### src/rtl/keypad_pkg.sv
// Shared types and helpers for the 4x3 keypad decoder: geometry, FSM encoding
// and the row/column to key-code mapping.
package keypad_pkg;

    localparam int NUM_ROWS   = 4;
    localparam int NUM_COLS   = 3;
    localparam int KEY_CODE_W = 4;

    typedef enum logic [1:0] {
        ST_IDLE       = 2'd0,
        ST_PRESS_DB   = 2'd1,
        ST_HELD       = 2'd2,
        ST_RELEASE_DB = 2'd3
    } kp_state_e;

    function automatic logic [KEY_CODE_W-1:0] rc_to_code(
        input logic [1:0] row_idx,
        input logic [1:0] col_idx
    );
        logic [KEY_CODE_W-1:0] row_w;
        logic [KEY_CODE_W-1:0] col_w;
        row_w = {2'b00, row_idx};
        col_w = {2'b00, col_idx};
        return (row_w * KEY_CODE_W'(NUM_COLS)) + col_w;
    endfunction

endpackage

### src/rtl/keypad_sync.sv
// Two-flop synchroniser for asynchronous pad lines, with synchronous
// active-high reset clearing both stages.
module keypad_sync #(
    parameter int WIDTH = 1
) (
    input  logic             clk,
    input  logic             rst,
    input  logic [WIDTH-1:0] d,
    output logic [WIDTH-1:0] q
);

    logic [WIDTH-1:0] meta_r;
    logic [WIDTH-1:0] sync_r;

    // Metastability filter: capture the pad value, then re-register it.
    always_ff @(posedge clk) begin
        if (rst) begin
            meta_r <= {WIDTH{1'b0}};
            sync_r <= {WIDTH{1'b0}};
        end else begin
            meta_r <= d;
            sync_r <= meta_r;
        end
    end

    assign q = sync_r;

endmodule

### src/rtl/keypad_decoder.sv
// Keypad decoder: synchronises the pad lines, debounces a single key press and
// release, and hands one code per press to the system over valid/ready.
module keypad_decoder
    import keypad_pkg::*;
#(
    parameter int DEBOUNCE_CYCLES = 16,
    parameter int CNT_W           = 16
) (
    input  logic                  CLK,
    input  logic                  RST,
    input  logic [NUM_COLS-1:0]   COL,
    input  logic [NUM_ROWS-1:0]   ROW_READ,
    output logic [KEY_CODE_W-1:0] KEY_CODE,
    output logic                  KEY_VALID,
    input  logic                  KEY_READY,
    output logic                  ERROR,
    output logic                  OVERRUN,
    input  logic                  OVERRUN_CLR
);

    localparam logic [CNT_W-1:0] DB_LIMIT = CNT_W'(DEBOUNCE_CYCLES);
    localparam logic [CNT_W-1:0] CNT_ZERO = {CNT_W{1'b0}};
    localparam logic [CNT_W-1:0] CNT_ONE  = {{(CNT_W-1){1'b0}}, 1'b1};

    logic [NUM_COLS-1:0]   s_col_s;
    logic [NUM_ROWS-1:0]   s_row_s;
    logic [1:0]            row_idx_s;
    logic [1:0]            col_idx_s;
    logic                  row_one_s;
    logic                  col_one_s;
    logic                  pat_single_s;
    logic                  pat_none_s;
    logic                  pat_other_s;
    logic                  match_s;
    logic [KEY_CODE_W-1:0] code_s;
    logic [CNT_W-1:0]      cnt_inc_s;
    logic                  cnt_done_s;

    kp_state_e             state_r;
    kp_state_e             state_nxt_s;
    logic [CNT_W-1:0]      cnt_r;
    logic [CNT_W-1:0]      cnt_nxt_s;
    logic [KEY_CODE_W-1:0] cand_r;
    logic [KEY_CODE_W-1:0] cand_nxt_s;
    logic                  issue_s;

    logic [KEY_CODE_W-1:0] key_code_r;
    logic                  key_valid_r;
    logic                  error_r;
    logic                  overrun_r;
    logic                  xfer_s;
    logic                  overrun_set_s;

    keypad_sync #(.WIDTH(NUM_COLS)) u_sync_col (
        .clk (CLK),
        .rst (RST),
        .d   (COL),
        .q   (s_col_s)
    );

    keypad_sync #(.WIDTH(NUM_ROWS)) u_sync_row (
        .clk (CLK),
        .rst (RST),
        .d   (ROW_READ),
        .q   (s_row_s)
    );

    // One-hot row decode; anything not exactly one row high is not single.
    always_comb begin
        row_idx_s = 2'd0;
        row_one_s = 1'b0;
        case (s_row_s)
            4'b0001: begin row_idx_s = 2'd0; row_one_s = 1'b1; end
            4'b0010: begin row_idx_s = 2'd1; row_one_s = 1'b1; end
            4'b0100: begin row_idx_s = 2'd2; row_one_s = 1'b1; end
            4'b1000: begin row_idx_s = 2'd3; row_one_s = 1'b1; end
            default: begin row_idx_s = 2'd0; row_one_s = 1'b0; end
        endcase
    end

    // One-hot column decode.
    always_comb begin
        col_idx_s = 2'd0;
        col_one_s = 1'b0;
        case (s_col_s)
            3'b001:  begin col_idx_s = 2'd0; col_one_s = 1'b1; end
            3'b010:  begin col_idx_s = 2'd1; col_one_s = 1'b1; end
            3'b100:  begin col_idx_s = 2'd2; col_one_s = 1'b1; end
            default: begin col_idx_s = 2'd0; col_one_s = 1'b0; end
        endcase
    end

    assign pat_single_s = row_one_s & col_one_s;
    assign pat_none_s   = ~(|s_row_s) & ~(|s_col_s);
    assign pat_other_s  = ~pat_single_s & ~pat_none_s;
    assign code_s       = rc_to_code(row_idx_s, col_idx_s);
    assign match_s      = pat_single_s & (code_s == cand_r);

    // Saturating increment so the count can never wrap past the limit.
    assign cnt_inc_s  = (cnt_r == DB_LIMIT) ? cnt_r : (cnt_r + CNT_ONE);
    assign cnt_done_s = (cnt_inc_s == DB_LIMIT);

    // Debounce FSM state, count and candidate key registers.
    always_ff @(posedge CLK) begin
        if (RST) begin
            state_r <= ST_IDLE;
            cnt_r   <= CNT_ZERO;
            cand_r  <= {KEY_CODE_W{1'b0}};
        end else begin
            state_r <= state_nxt_s;
            cnt_r   <= cnt_nxt_s;
            cand_r  <= cand_nxt_s;
        end
    end

    // Debounce next-state logic; a different key while held counts as release.
    always_comb begin
        state_nxt_s = state_r;
        cnt_nxt_s   = cnt_r;
        cand_nxt_s  = cand_r;
        issue_s     = 1'b0;
        case (state_r)
            ST_IDLE: begin
                if (pat_single_s) begin
                    cand_nxt_s  = code_s;
                    cnt_nxt_s   = CNT_ONE;
                    state_nxt_s = ST_PRESS_DB;
                end else begin
                    cnt_nxt_s   = CNT_ZERO;
                    state_nxt_s = ST_IDLE;
                end
            end
            ST_PRESS_DB: begin
                if (match_s) begin
                    cnt_nxt_s = cnt_inc_s;
                    if (cnt_done_s) begin
                        state_nxt_s = ST_HELD;
                        issue_s     = 1'b1;
                    end else begin
                        state_nxt_s = ST_PRESS_DB;
                    end
                end else begin
                    cnt_nxt_s   = CNT_ZERO;
                    state_nxt_s = ST_IDLE;
                end
            end
            ST_HELD: begin
                if (match_s) begin
                    state_nxt_s = ST_HELD;
                end else begin
                    cnt_nxt_s   = CNT_ONE;
                    state_nxt_s = ST_RELEASE_DB;
                end
            end
            ST_RELEASE_DB: begin
                if (match_s) begin
                    state_nxt_s = ST_HELD;
                end else if (cnt_done_s) begin
                    cnt_nxt_s   = CNT_ZERO;
                    state_nxt_s = ST_IDLE;
                end else begin
                    cnt_nxt_s   = cnt_inc_s;
                    state_nxt_s = ST_RELEASE_DB;
                end
            end
            default: begin
                cnt_nxt_s   = CNT_ZERO;
                state_nxt_s = ST_IDLE;
            end
        endcase
    end

    assign xfer_s        = key_valid_r & KEY_READY;
    assign overrun_set_s = issue_s & key_valid_r & ~xfer_s;

    // Output event register: load on issue when the slot is free or draining.
    always_ff @(posedge CLK) begin
        if (RST) begin
            key_code_r  <= {KEY_CODE_W{1'b0}};
            key_valid_r <= 1'b0;
        end else if (issue_s && (!key_valid_r || xfer_s)) begin
            key_code_r  <= cand_r;
            key_valid_r <= 1'b1;
        end else if (xfer_s) begin
            key_valid_r <= 1'b0;
        end else begin
            key_valid_r <= key_valid_r;
        end
    end

    // Ghosting flag and sticky overrun flag; a set beats a same-cycle clear.
    always_ff @(posedge CLK) begin
        if (RST) begin
            error_r   <= 1'b0;
            overrun_r <= 1'b0;
        end else begin
            error_r <= pat_other_s;
            if (overrun_set_s) begin
                overrun_r <= 1'b1;
            end else if (OVERRUN_CLR) begin
                overrun_r <= 1'b0;
            end else begin
                overrun_r <= overrun_r;
            end
        end
    end

    assign KEY_CODE  = key_code_r;
    assign KEY_VALID = key_valid_r;
    assign ERROR     = error_r;
    assign OVERRUN   = overrun_r;

endmodule

### config.mk
export PLATFORM = ihp-sg13g2
export DESIGN_NAME = keypad_decoder
export DESIGN_NICKNAME = d
export VERILOG_FILES = /design/src/rtl/keypad_pkg.sv /design/src/rtl/keypad_sync.sv /design/src/rtl/keypad_decoder.sv
export SDC_FILE = /design/constraint.sdc
export NUM_CORES = 1
export LEC_CHECK = 0
export ABC_AREA = 1
export BUFFER_PORTS_ARGS = -buffer_cell sg13g2_buf_4
export CORE_ASPECT_RATIO = 2
export CORE_MARGIN = 25
export CORE_UTILIZATION = 40
export CTS_BUF_LIST = sg13g2_buf_8
export DETAILED_ROUTE_END_ITERATION = 8
export SYNTH_ARGS = -nofsm -noshare
export SYNTH_HDL_FRONTEND = slang
export SYNTH_SLANG_ARGS = --single-unit
export TNS_END_PERCENT = 5
### constraint.sdc
create_clock -name CLK -period 1.6 [get_ports CLK]
set_input_delay 0.32 -clock CLK [delete_from_list [all_inputs] [get_ports CLK]]
set_output_delay 0.32 -clock CLK [all_outputs]
set_load 0.005 [all_outputs]
==> results_dict.tcl, run 1 <==
set metrics [dict create \
    synth_area_um2 4300 \
    cp_slowest_cell "dfrbpq_2" \
    core_area_um2 10400 \
    max-vdd-ir-drop_uv 3830 \
    drt-initial-drc-count 139 \
    synthTopCellsByArea "dfrbpq_1, nand2_1, a21oi_1" \
    syn_avg_cell_area_um2 14.6 \
    ctsHoldBuffers 0 \
    path_delay_family "simple AND/OR/NAND/NOR gates" \
    fillers 632 \
    cts_inserted_buffers 9 \
    critPathLaunchType "flop" \
    fin_ws_ps -172 \
    grt-ovfl-total 0 \
    fmax_ghz 0.564 \
    pre_cts_ws_ps -218 \
    cp_cell_sequence "nand3_1, nor3_2, nand4_1, nor3_2, nand3_1, buf_4, nor2_2, nand2_2, nand2_2, nor2b_2, nand3_1, nor2_2, buf_8, nand3_1, nand2_1, nor2_1" \
    place_area_um2 5510 \
    track_usage 0.0451 \
    endpoint_kind "flop" \
    synth_flop_cell "dfrbpq_1" \
    place_hpwl_mm 5.95 \
    diodes 0 \
    std_cell_rows 38 \
    rsz0062_at_grt "yes" \
    p_per_area_nw_per_um2 399 \
    wl_metal3_mm 2.55 \
    cp_data_arrival_time_ps 1830 \
    use_metal4 0 \
    root_buffer "buf_8" \
    worst-endpoint-required_ps 1660 \
    cts.sink_count 43 \
    finalSetupViolCount 24 \
    area_growth_pct 35.4 \
    grt_pass1_wl_mm 12.3 \
    ys_ff_latch 43 \
    p_leak_nw 308 \
    hold_violations 0 \
    portBuffers 17 \
    min_period_ps 1770 \
    avgRoutedWirePerCell_um 16.3 \
    clockBufferDepth 2 \
    io_pins 18 \
    layout.nets 463 \
    fin_worst_skew_ps 2.88 \
    stdcell_area_um2 5820 \
    metal3_usage 0.0581 \
    htreeDepth 3 \
    die_h_um 197 \
    worst_slew_pin_slew_ps 221 \
    clk_latency_ps 170 \
    drv_cap 0 \
    ys_warn_count 1 \
    fin_hold_ws_ps 253 \
    metal2_length_mm 4.67 \
    grt_pass1_vias 2062 \
    slowest_delay_ps 200 \
    drv_fanout 0 \
    grt_max_degree 9 \
    initial_core_util 0.413 \
    clkTransAtPathRegs_ps 30 \
    use_metal2 0.131 \
    grt_busiest_layer "Metal2" \
    die_width_um 123 \
    num_tap_cells 0 \
    cts_tree "done" \
    drc 0 \
    multi_input_area_um2 1910 \
    dieArea_um2 24200 \
    ant_nets 0 \
    seqCellArea_um2 2110 \
    failed_checks "setup timing" \
    vias 2142 \
    slew_violations 0 \
    synth_area_leader_cell "dfrbpq_1" \
    seq_area_frac_synth 0.490 \
    syn_inst 294 \
    yosys.area.top_type_share 0.490 \
    metal4_length_um 215 \
    drt_wl_total_mm 7.43 \
    timing.final.crit_share 1.11 \
    drive_gt1_frac 0.125 \
    synthTopCellsByCount "nand2_1, dfrbpq_1, inv_1" \
    cp_num_buf_inv 2 \
    synth_cell_types 29 \
    first_pass_iters 4 \
    path_common_cell "nand3_1" \
    worst-setup-path-type "reg2reg" \
    post-synth-top-count-cell "nand2_1" \
    vias_per_cell 4.71 \
    slew_headroom 0.912 \
    antenna_found_initial 0 \
    fin_setup_tns_ps -2890 \
    status "finished, violations left" \
    hold_class "reg2reg" \
    gp_congestion 0.482 \
    path_max_fanout 7 \
]
## logic make-up after synthesis
kind of cell / share of synthesized area
flip-flops: 0.490
buffers and inverters: 0.0692
other: 0.00169
AND/OR/NAND/NOR: 0.304
AO/OA/AOI/OAI: 0.0912
XOR/XNOR: 0.0439
## report_power, final
| part | internal, W | switching (W) | total (W) |
|---|---|---|---|
| clock | 0.000423 | 0.000291 | 0.000713 |
| combinational | 0.0000570 | 0.0000595 | 0.000117 |
| sequential | 0.00149 | 0.00000876 | 0.00149 |
## area by class of cell
| type | instances | area share |
|---|---|---|
| clock buffers | 9 | 0.0365 |
| repair buffers | 114 | 0.181 |
| tie cells | 43 | 0.0536 |
| clock inverters | 5 | 0.00468 |
| multi-input cells | 207 | 0.328 |
| inverters | 34 | 0.0327 |
| flip-flops and latches | 43 | 0.363 |
## layer usage
| metal | share of wire | vias up |
|---|---|---|
| Metal2 | 0.63 | 868 |
| Metal5 | 0 | - |
| Metal4 | 0.029 | 0 |
| Metal1 | - | 1248 |
| Metal3 | 0.34 | 26 |
## final timing paths
kind | startpoint | to | slack (ps) | cells past startpoint
max | cnt_r[1] | KEY_CODE[0] | -170 | 16
min | u_sync_col.meta_r[2] | u_sync_col.q[2] | 250 | 1
max reg2reg | cnt_r[1] | KEY_CODE[0] | -170 | 16
min reg2reg | u_sync_col.meta_r[2] | u_sync_col.q[2] | 250 | 1
## through the flow
| stage | instances | total power [W] | utilization |
|---|---|---|---|
| floorplan | 336 | 0.00158 | - |
| finish | 455 | 0.00232 | 0.559 |
| detailed placement | 438 | 0.00162 | 0.529 |
| global placement | 438 | 0.00162 | 0.529 |
| CTS | 455 | 0.00235 | 0.559 |
| global route | 455 | 0.00241 | 0.559 |
## layout by cell type (no fill, tap or decap), types with 2 or more instances in the layout
cell type	instances
o21ai_1	10
nor3_2	4
nand2b_1	16
buf_2	6
nor2_1	19
nor2_2	4
nor2b_1	17
nor2b_2	2
inv_1	38
nand3b_1	3
a21oi_1	28
buf_4	18
buf_8	12
xnor2_1	12
dfrbpq_1	40
nor3_1	5
nand3_1	19
dfrbpq_2	3
tiehi	43
buf_1	86
nand2_2	3
a21oi_2	2
nand4_1	5
nand2_1	53
## sequential cells by signal, summed over array words and instances, names as in the netlist, 2 cells and up
name,count
u_sync_row.meta_r,4
state_r,2
u_sync_col.meta_r,3
cand_r,4
cnt_r,16
u_sync_row.q,4
u_sync_col.q,3
KEY_CODE,4
## what timing repair did
action,CTS,global route
gates resized for setup,9,0
endpoints found under the setup margin,24,24
setup buffers,3,0
pin swaps,6,2
(Power assumes the default switching activity.)
==> run 2: changes to the inputs <==
- CTS_CLUSTER_SIZE: unset -> 5
- SETUP_SLACK_MARGIN: unset -> 0.2
==> results_dict.tcl, run 2 (synthesis results as in run 1) <==
set metrics [dict create \
    metal4_length_um 204 \
    cp_data_arrival_time_ps 1830 \
    clkTransAtPathRegs_ps 30 \
    slew_headroom 0.927 \
    fin_cells 455 \
    timing.final.crit_share 1.11 \
    drv_fanout 0 \
    num_tap_cells 0 \
    worst-endpoint-required_ps 1660 \
    mostFrequentLayoutCells "buf_1, nand2_1, tiehi" \
    antenna_found_initial 0 \
    rsz0062_at_grt "yes" \
    portBuffers 17 \
    rrSetupSlack_ps -170 \
    die_h_um 197 \
    path_max_fanout 7 \
    fin_hold_ws_ps 253 \
    pre_cts_ws_ps -218 \
    dieArea_um2 24200 \
    hold_depth 1 \
    track_usage 0.0451 \
    p_leak_nw 308 \
    root_buffer "buf_8" \
    clk_latency_ps 170 \
    vias 2139 \
    layout_commonest_cell "buf_1" \
    area_growth_pct 35.6 \
    hold_class "reg2reg" \
    ant_nets 0 \
    die_width_um 123 \
    wl_metal3_mm 2.55 \
    place_hpwl_mm 5.95 \
    regMostFlops "cnt_r" \
    std_cell_rows 38 \
    avgRoutedWirePerCell_um 16.4 \
    critPathLaunchType "flop" \
    drt_wl_total_mm 7.44 \
    fin_util 0.560 \
    core_area_um2 10400 \
    grt_pass1_wl_mm 12.3 \
    layout.nets 463 \
    fmax_ghz 0.565 \
    gp_congestion 0.482 \
    fin_ws_ps -171 \
    grt_max_degree 9 \
    drive_gt1_frac 0.127 \
    min_period_ps 1770 \
    drv_cap 0 \
    failed_checks "setup timing" \
    fillers 631 \
    p_per_area_nw_per_um2 399 \
    fin_worst_skew_ps 2.83 \
    hold_violations 0 \
    slew_violations 0 \
    cts_tree "done" \
    cts.sink_count 43 \
    status "finished, violations left" \
    io_pins 18 \
    first_pass_iters 4 \
    vias_per_cell 4.70 \
    fin_setup_tns_ps -3000 \
    drt-initial-drc-count 139 \
    htreeDepth 3 \
    clockBufferDepth 2 \
    diodes 0 \
    initial_core_util 0.413 \
    cts_inserted_buffers 9 \
    max-vdd-ir-drop_uv 3830 \
    worst-setup-path-type "reg2reg" \
    dp.cells 438 \
    endpoint_kind "flop" \
    largest_register_ff_count 16 \
    finalSetupViolCount 24 \
    grt-ovfl-total 0 \
    drc 0 \
    highest_layer "Metal4" \
    worst_slew_pin_slew_ps 182 \
    reg2regPathDepth 16 \
    grt_pass1_vias 2062 \
    metal2_length_mm 4.69 \
]
## run 2: repair_timing
| item | in CTS | in global routing |
|---|---|---|
| setup buffers | 3 | 0 |
| endpoints found under the setup margin | 28 | 28 |
| cloned | 0 | 0 |
| pin swaps | 6 | 2 |
| hold buffers | 0 | 0 |
| gates resized for setup | 10 | 0 |
## run 2: path summary, 6_finish.rpt
check,startpoint,end
setup / recovery,cnt_r[1],KEY_CODE[0]
hold / removal,u_sync_col.meta_r[2],u_sync_col.q[2]
setup reg to reg,cnt_r[1],KEY_CODE[0]
hold reg to reg,u_sync_col.meta_r[2],u_sync_col.q[2]
## run 2: routing by layer
layer   vias up  GRT usage
Metal1     1248          -
Metal5        -          0
Metal3       24     0.0581
Metal4        0          0
Metal2      867      0.131
## run 2: area by class of cell
type	count	area, um2	share of cell area
tie	43	312	0.0535
clock inverter	5	27.2	0.00467
inverter	34	191	0.0327
clock buffer	9	212	0.0364
timing repair buffer	114	1060	0.181
multi-input combinational	207	1920	0.329
sequential	43	2110	0.362
## run 2: metrics by stage
step | total power, W | area (um2)
4_1_cts | 0.00235 | 5830
3_5_place_dp | 0.00162 | 5510
2_1_floorplan | 0.00158 | 4600
6_report | 0.00232 | 5830
5_1_grt | 0.00241 | 5830
3_3_place_gp | 0.00162 | 5510
## run 2: power breakdown
part	total [W]	switching, W	internal (W)
Clock	0.000713	0.000290	0.000423
Sequential	0.00149	0.00000886	0.00149
Combinational	0.000117	0.0000599	0.0000572
Total	0.00232	0.000359	0.00197
## run 2: critical path: stages, from the launching register on
cell and delay, ps:
dfrbpq_2 200, nand3_1 130, nor3_2 100, nand4_1 150
nor3_2 140, nand3_1 120, buf_4 100, nor2_2 60
nand2_2 60, nand2_2 40, nor2b_2 100, nand3_1 120
nor2_2 100, buf_8 100, nand3_1 70, nand2_1 50
nor2_1 30
